File: src/rtl/ecc_serial_frontend_if.sv
// ecc_serial_frontend_if: serial job/result lanes plus the start/ready/done handshake to the ECC core
interface ecc_serial_frontend_if #(
    parameter int MAX_BITS = 128,
    parameter int N_IN     = 6,
    parameter int N_OUT    = 2
);
    logic                      i_data_valid;
    logic                      i_mode;
    logic [N_IN-1:0]           i_data;
    logic                      o_data_valid;
    logic [N_OUT-1:0]          o_data;
    logic                      o_busy;
    logic                      core_start;
    logic                      core_ready;
    logic                      core_reload;
    logic [1:0]                core_bits;
    logic [N_IN*MAX_BITS-1:0]  core_operand;
    logic                      core_done;
    logic [N_OUT*MAX_BITS-1:0] core_result;

    modport slave (
        input  i_data_valid, i_mode, i_data, core_ready, core_done, core_result,
        output o_data_valid, o_data, o_busy, core_start, core_reload, core_bits, core_operand
    );

    modport master (
        output i_data_valid, i_mode, i_data, core_ready, core_done, core_result,
        input  o_data_valid, o_data, o_busy, core_start, core_reload, core_bits, core_operand
    );
endinterface

File: src/rtl/ecc_serial_frontend.sv
// ecc_serial_frontend: deserialises jobs into core operands and serialises core results MSB-first
module ecc_serial_frontend #(
    parameter int              MAX_BITS    = 128,
    parameter int              N_IN        = 6,
    parameter int              N_OUT       = 2,
    parameter logic [N_IN-1:0] RELOAD_MASK = 6'b011000
) (
    input logic clk,
    input logic rst,
    ecc_serial_frontend_if.slave bus
);
    localparam int CW = $clog2(MAX_BITS) + 1;

    typedef enum logic [2:0] {IDLE, MODE1, MODE0, LOAD, START, WAIT, OUT} state_t;

    state_t            state, nxt;
    logic              ctx, reload, last;
    logic [1:0]        code;
    logic [CW-1:0]     cnt, w;
    logic [31:0]       w_raw;
    logic [N_IN-1:0]   act;
    logic [MAX_BITS-1:0] lane [N_IN];
    logic [MAX_BITS-1:0] res  [N_OUT];

    assign w_raw = 32'd16 << code;
    assign w     = w_raw > 32'(MAX_BITS) ? CW'(MAX_BITS) : CW'(w_raw);
    assign last  = cnt == w - 1'b1;
    assign act   = reload ? RELOAD_MASK : '1;
    assign bus.core_bits = code;

    always_ff @(posedge clk or posedge rst)
        if (rst) state <= IDLE;
        else     state <= nxt;

    always_comb begin
        nxt              = state;
        bus.core_start   = 1'b0;
        bus.core_reload  = 1'b0;
        bus.o_data_valid = 1'b0;
        bus.o_busy       = state != IDLE;
        case (state)
            IDLE:  if (bus.i_data_valid) nxt = ctx ? LOAD : MODE1;
            MODE1: nxt = MODE0;
            MODE0: nxt = LOAD;
            LOAD:  if (last) nxt = START;
            START: begin
                bus.core_start  = 1'b1;
                bus.core_reload = reload;
                if (bus.core_ready) nxt = WAIT;
            end
            WAIT:  if (bus.core_done) nxt = OUT;
            OUT: begin
                bus.o_data_valid = cnt == '0;
                if (last) nxt = IDLE;
            end
            default: nxt = IDLE;
        endcase
    end

    always_comb begin
        bus.o_data       = '0;
        bus.core_operand = '0;
        for (int j = 0; j < N_OUT; j++) bus.o_data[j] = (state == OUT) & res[j][MAX_BITS-1];
        for (int k = 0; k < N_IN; k++) bus.core_operand[k*MAX_BITS +: MAX_BITS] = lane[k];
    end

    // results are pre-aligned so the first serial bit always sits in the MSB
    always_ff @(posedge clk or posedge rst) begin
        if (rst) begin
            ctx    <= 1'b0;
            reload <= 1'b0;
            code   <= '0;
            cnt    <= '0;
            for (int k = 0; k < N_IN; k++) lane[k] <= '0;
            for (int j = 0; j < N_OUT; j++) res[j] <= '0;
        end else begin
            case (state)
                IDLE: if (bus.i_data_valid) begin
                    reload <= ctx;
                    cnt    <= '0;
                    for (int k = 0; k < N_IN; k++) if (ctx && RELOAD_MASK[k]) lane[k] <= '0;
                end
                MODE1: code[1] <= bus.i_mode;
                MODE0: begin
                    code[0] <= bus.i_mode;
                    cnt     <= '0;
                    for (int k = 0; k < N_IN; k++) lane[k] <= '0;
                end
                LOAD: begin
                    for (int k = 0; k < N_IN; k++)
                        if (act[k]) lane[k] <= {lane[k][MAX_BITS-2:0], bus.i_data[k]};
                    cnt <= cnt + 1'b1;
                    if (last) ctx <= 1'b1;
                end
                WAIT: if (bus.core_done) begin
                    cnt <= '0;
                    for (int j = 0; j < N_OUT; j++)
                        res[j] <= bus.core_result[j*MAX_BITS +: MAX_BITS] << (CW'(MAX_BITS) - w);
                end
                OUT: begin
                    cnt <= cnt + 1'b1;
                    for (int j = 0; j < N_OUT; j++) res[j] <= res[j] << 1;
                end
                default: ;
            endcase
        end
    end
endmodule

File: src/flat_wrapper.sv
// flat-port wrapper written by rule: the top's interface ports become plain ports
module ecc_serial_frontend_flat 
#(
    parameter int              MAX_BITS    = 128,
    parameter int              N_IN        = 6,
    parameter int              N_OUT       = 2,
    parameter logic [N_IN-1:0] RELOAD_MASK = 6'b011000
)
  (clk, rst, bus_i_data_valid, bus_i_mode, bus_i_data, bus_core_ready, bus_core_done, bus_core_result, bus_o_data_valid, bus_o_data, bus_o_busy, bus_core_start, bus_core_reload, bus_core_bits, bus_core_operand);
  ecc_serial_frontend_if #(.MAX_BITS(MAX_BITS), .N_IN(N_IN), .N_OUT(N_OUT)) bus_i ();
  input logic clk;
  input logic rst;
  input wire logic [$bits(bus_i.i_data_valid)-1:0] bus_i_data_valid;
  input wire logic [$bits(bus_i.i_mode)-1:0] bus_i_mode;
  input wire logic [$bits(bus_i.i_data)-1:0] bus_i_data;
  input wire logic [$bits(bus_i.core_ready)-1:0] bus_core_ready;
  input wire logic [$bits(bus_i.core_done)-1:0] bus_core_done;
  input wire logic [$bits(bus_i.core_result)-1:0] bus_core_result;
  output wire logic [$bits(bus_i.o_data_valid)-1:0] bus_o_data_valid;
  output wire logic [$bits(bus_i.o_data)-1:0] bus_o_data;
  output wire logic [$bits(bus_i.o_busy)-1:0] bus_o_busy;
  output wire logic [$bits(bus_i.core_start)-1:0] bus_core_start;
  output wire logic [$bits(bus_i.core_reload)-1:0] bus_core_reload;
  output wire logic [$bits(bus_i.core_bits)-1:0] bus_core_bits;
  output wire logic [$bits(bus_i.core_operand)-1:0] bus_core_operand;
  assign bus_i.i_data_valid = bus_i_data_valid;
  assign bus_i.i_mode = bus_i_mode;
  assign bus_i.i_data = bus_i_data;
  assign bus_i.core_ready = bus_core_ready;
  assign bus_i.core_done = bus_core_done;
  assign bus_i.core_result = bus_core_result;
  assign bus_o_data_valid = bus_i.o_data_valid;
  assign bus_o_data = bus_i.o_data;
  assign bus_o_busy = bus_i.o_busy;
  assign bus_core_start = bus_i.core_start;
  assign bus_core_reload = bus_i.core_reload;
  assign bus_core_bits = bus_i.core_bits;
  assign bus_core_operand = bus_i.core_operand;
  ecc_serial_frontend #(.MAX_BITS(MAX_BITS), .N_IN(N_IN), .N_OUT(N_OUT), .RELOAD_MASK(RELOAD_MASK)) u_core (.clk(clk), .rst(rst), .bus(bus_i));
endmodule
File: config.mk
export PLATFORM = asap7
export DESIGN_NAME = ecc_serial_frontend_flat
export DESIGN_NICKNAME = d
export VERILOG_FILES = /design/src/rtl/ecc_serial_frontend_if.sv /design/src/rtl/ecc_serial_frontend.sv /design/src/flat_wrapper.sv
export SDC_FILE = /design/constraint.sdc
export NUM_CORES = 2
export LEC_CHECK = 0
export BUFFER_PORTS_ARGS = -buffer_cell BUFx2_ASAP7_75t_R
export CAP_MARGIN = 0
export CELL_PAD_IN_SITES_DETAIL_PLACEMENT = 1
export CELL_PAD_IN_SITES_GLOBAL_PLACEMENT = 2
export CORE_MARGIN = 2
export CORE_UTILIZATION = 31
export CORNER = TC
export DETAILED_ROUTE_END_ITERATION = 6
export PLACE_DENSITY_LB_ADDON = 0.1
export SLEW_MARGIN = 5
export SYNTH_ARGS = -nofsm -noshare
export SYNTH_HDL_FRONTEND = slang
export SYNTH_SLANG_ARGS = --single-unit
File: constraint.sdc
# times in ps, capacitances in fF
create_clock -name clk -period 3990 [get_ports clk]
set_input_delay 798 -clock clk [delete_from_list [all_inputs] [get_ports clk]]
set_output_delay 798 -clock clk [all_outputs]
set_load 1 [all_outputs]
---- Yosys cells after proc, flatten, opt, wreduce, memory -nomap -nowiden ----
Index checks and enable logic that the tools add are counted.
storage, ports and cells
  register bits after elaboration ......... 1039
  bits in latches ......................... 0
  RAM bits ................................ 0
  memory bits (read-only) ................. 0
  input port bits ......................... 268
  output and inout port bits .............. 776
  logic and storage cells ................. 89
  memories ................................ 0
operators by class
  add/sub/neg operators ................... 3
  multipliers ............................. 0
  divide/modulo/power cells ............... 0
  $lt $le $gt $ge ......................... 1
  equal/unequal tests ..................... 19
  shift operators ......................... 3
  multiplexer cells ....................... 28
  bitwise logic cells ..................... 2
  reduce and logical (&&, ||, !) cells .... 19
operators with widths
  cell                                                   count
  two-way mux 128 bit                                    7
  one-hot mux 256 bit (3 select lines)                   1
  one-hot mux 384 bit (2 select lines)                   1
  two-way mux 256 bit                                    2
  one-hot mux 256 bit (2 select lines)                   1
  one-hot mux 128 bit (2 select lines)                   1
  << shifter 128 x 8 -> 128 bit                          2
  > comparator 32 x 8 -> 1 bit, second input constant    1
  one-hot mux 8 bit (4 select lines)                     1
  << shifter 5 x 2 -> 32 bit, first input constant       1
  two-way mux 8 bit                                      3
  one-hot mux 3 bit (7 select lines)                     1
  inequality test 2 x 1 -> 1 bit, second input constant  9
  two-way mux 3 bit                                      5
  AND reduction 2 bit                                    7
  == test 3 bit, second input constant                   3
  adder 8 x 1 -> 8 bit, second input constant            1
  == test 8 bit                                          1
  logical NOT 8 bit                                      1
  AND reduction 4 bit                                    2
  subtractor 8 x 1 -> 8 bit, second input constant       1
  subtractor 8 bit, first input constant                 1
  == test 3 x 2 -> 1 bit, second input constant          2
  two-way mux 6 bit                                      1
  12 further kinds                                       19

---- Longest topological paths before layout ----
  depth after elaboration ................. 7
  gate-level depth with buffers ........... 8
  gate-level depth less buffers ........... 5

---- Least setup slack after synthesis ----
OpenSTA, ideal clock, no wires.
  kind .................................... register to output
  start point ............................. reg u_core.state[1]
  end point ............................... out bus_o_data_valid
  data arrival time ....................... 257.4 ps
  data required time ...................... 3192.0 ps
  setup slack ............................. 2934.6 ps
  cell stages (with the launch flop) ...... 7
  path buffers ............................ 2
  path through ............................ DFFASRHQNx1 > NOR2x2 > AND2x4 > BUFx12f > BUFx6f > AND5x1 > AND5x1
on the way
  word-level cells in the longest chain between the ends .. 2
ends and longest elaborated chain
  what                    RTL line                   RTL
  from (decl)             ecc_serial_frontend.sv:16  state_t state, nxt;
  from (signal assigned)  ecc_serial_frontend.sv:33  else state <= nxt;
  == test 3 bit           ecc_serial_frontend.sv:41  case (state)
  two-way mux 1 bit       ecc_serial_frontend.sv:41
  to (decl)               flat_wrapper.sv:19         output wire logic [$bits(bus_i.o_data_valid)-1:0] bus_o_data_valid;
No other way between the ends.

---- Worst setup path after layout ----
  start point ............................. reg u_core.state[2]
  end point ............................... out bus_o_data_valid
Same word-level chain as after synthesis.

==> flow_summary.toml <==
[status]
status = "finished, violations left"
violations = "slew limit"

[cts]
h-tree-depth = 2
clk_latency_ps = 103
cts_sinks = 1039
tritoncts = "done"
cts_setup_buffers = 0
cts_buffers = 60
postCtsHoldBufs = 0
clk_pin_slew_ps = 17
clock-root-buffer = "BUFx16f"
cts_resized = 0
max-clock-path-buffers = 3

[floorplanning]
die_w_um = 51.1
rows = 173
io_pins = 1044
die_h_um = 51.1
start_util = 0.313
core-area_um2 = 2190
dieArea_um2 = 2610

[synthesis]
synth_seq_cells = 1039
ys_warn_count = 1
synth_async_sr_flop_share = 1.00
seq_area_frac_synth = 0.573
yosysMostFrequentCell = "DFFASRHQNx1"
synth_top_area_frac = 0.573
ys.flop_type = "DFFASRHQNx1"
synth_cell_types = 39
yosys-top-cells-count = "DFFASRHQNx1 (1039), INVx1 (1036), OAI22x1 (766)"
ys_top_cells_by_area = "DFFASRHQNx1 (57%), OAI22x1 (16%), INVx1 (6.6%), OA211x2 (3.3%), AO222x2 (3.2%)"
syn-instance-count = 4093
avgSynthCellArea_um2 = 0.168
syn_area_um2 = 687
synth_top_cell_by_area = "DFFASRHQNx1"

[grt]
grt_pass1_wl_um = 31700
grt_pass1_vias = 43300
track_usage = 0.0997
grt_max_degree = 162
grt_overflow = 0

[final_layout]
finalInstanceArea_um2 = 834
regArea_um2 = 394
finalCoreUtilization = 0.380
nets = 6230
drive_gt1_frac = 0.277
fill_cells = 12500
antenna_cells = 0
multi_input_comb_area_um2 = 219
area_growth_pct = 21.5

[placement]
gp_congestion = 0.570
io_buffers = 1043
placed_cell_area_um2 = 798
dp_hpwl_um = 16800

[timing]
fin_hold_ws_ps = 50.7
timing.final.hold_violations = 0
post-route-period-util = 0.316
setup_tns_ps = 0
rsz0062_at_grt = "no"
setup_viol = 0
tightestPinTransition_ps = 357
clock_skew_ps = 13.2
fmax_mhz = 794
drv_slew = 35
post-route-min-period_ps = 1260
timing.slew.headroom = -0.116

[critical_path]
required_ps = 3192
path_class = "reg -> out"
crit_slowest_cell = "DFFASRHQNx1"
critPathMaxFanout = 85
crit_arrival_ps = 462
path_common_cell = "AND5x1"
critPathTopFamily = "simple AND/OR/NAND/NOR gates"
critPathBufInv = 1
path_cells = "NOR2x2 > AND2x4 > AND5x1 > AND5x1 > BUFx2"
slowest_delay_ps = 116
crit_path_end_kind = "output pin"
worst_setup_path_start_kind = "register"

[pwr]
p_per_area_nw_per_um2 = 979
total_power_mw = 0.817
p_leak_nw = 585
ir_drop_mv = 1.16

[drt]
vias_per_cell = 7.66
first_pass_iters = 4
drt_iter0_markers = 1444
vias = 49400
wl_per_cell_um = 3.50
drc_errors = 0
routed_wl_um = 22600
drtAntennaViolNets = 0

[flow_run]
cap_violations = 0

[min_path]
hp-class = "reg -> reg"
## report_power, final
| part | leakage [nW] | total [mW] | internal, mW | switching [mW] |
|---|---|---|---|---|
| Clock | 52.4 | 0.293 | 0.178 | 0.115 |
| Sequential | 155 | 0.219 | 0.205 | 0.0133 |
| Combinational | 378 | 0.305 | 0.0821 | 0.223 |
| Total | 585 | 0.817 | 0.465 | 0.351 |
## worst register-to-register path, delay by kind of cell, from the launching register on
| family | cells | stage delay [ps] |
|---|---|---|
| buffers and inverters | 4 | 360 |
| AOI/OAI and AO/OA | 2 | 152 |
| DFF | 1 | 112 |
## stage by stage
| step | std cells | worst slack [ps] |
|---|---|---|
| detailed placement | 6327 | 2652 |
| floorplan | 5131 | 272 |
| finish | 6444 | 2730 |
| global placement | 6327 | 2658 |
| CTS | 6438 | 2702 |
| global route | 6444 | 2709 |
## cells in the final DEF, fill, tap and decap left out, types with 3 or more instances in the layout
master	n
BUFx16f	5
NOR2x2	3
OA31x2	10
AND2x2	63
BUFx8	16
OA211x2	195
AND4x1	3
TIEHIx1	1039
BUFx3	28
OAI21x1	6
BUFx2	1052
NAND2x1	79
OA21x2	37
AND3x1	15
AO22x2	3
INVx1	1034
OAI22x1	766
INVx3	11
AOI21x1	132
BUFx10	17
NOR2x1	17
AO221x1	33
BUFx6f	18
AO22x1	17
OR2x2	3
BUFx24	61
OR4x1	6
OR3x1	104
AO222x2	126
DFFASRHQNx1	1039
AO21x1	51
## registers in the layout, summed over array words and instances, names as in the netlist
| name | flops |
|---|---|
| u_core.state | 3 |
| u_core.cnt | 8 |
| u_core.bus.core_operand | 768 |
| u_core.res | 256 |
| u_core.reload | 1 |
| u_core.bus.core_bits | 2 |
| u_core.ctx | 1 |
## path summary, 6_finish.rpt
| path | startpoint | end | slack [ps] | cells after the start |
|---|---|---|---|---|
| max reg2reg | u_core.state[1] | u_core.bus.core_operand[720] | 3337 | 6 |
| max | u_core.state[2] | bus_o_data_valid | 2730 | 5 |
| max in group asynchronous | rst | u_core.res[156] | 2759 | 6 |
| min | u_core.bus.core_operand[157] | u_core.bus.core_operand[158] | 51 | 1 |
| min in group asynchronous | rst | u_core.bus.core_operand[618] | 726 | 2 |
| min reg2reg | u_core.bus.core_operand[157] | u_core.bus.core_operand[158] | 51 | 1 |
## cell families (layout without fill, tap and decap cells)
group / count (synthesis) / count (layout) / synth area share
AO/OA/AOI/OAI: 1380 / 1380 / 0.278
XOR/XNOR: 2 / 2 / 0.000467
buffers and inverters: 1369 / 2249 / 0.108
flip-flops: 1039 / 1039 / 0.573
other: 1 / 1039 / 0.0000637
AND/OR/NAND/NOR: 302 / 302 / 0.0395
## layout make-up
type,instances,area share
flip-flops and latches,1039,0.472
multi-input cells,1684,0.262
repair buffers,1100,0.101
inverters,1038,0.0545
tie cells,1039,0.0545
clock buffers,97,0.0381
well taps,433,0.0151
clock inverters,14,0.00255
## metal layers
| metal | share of wire | vias to the layer above | wire length (um) | track usage |
|---|---|---|---|---|
| M7 | 0 | - | 0 | 0 |
| M3 | 0.47 | 2765 | 10500 | 0.194 |
| M1 | - | 16600 | - | - |
| M5 | 0.041 | 10 | 931 | 0.0221 |
| M6 | 0.00071 | 0 | 16 | 0.000609 |
| M4 | 0.11 | 711 | 2580 | 0.0508 |
| M2 | 0.38 | 29200 | 8490 | 0.224 |
Power figures use the tool's default switching activity.
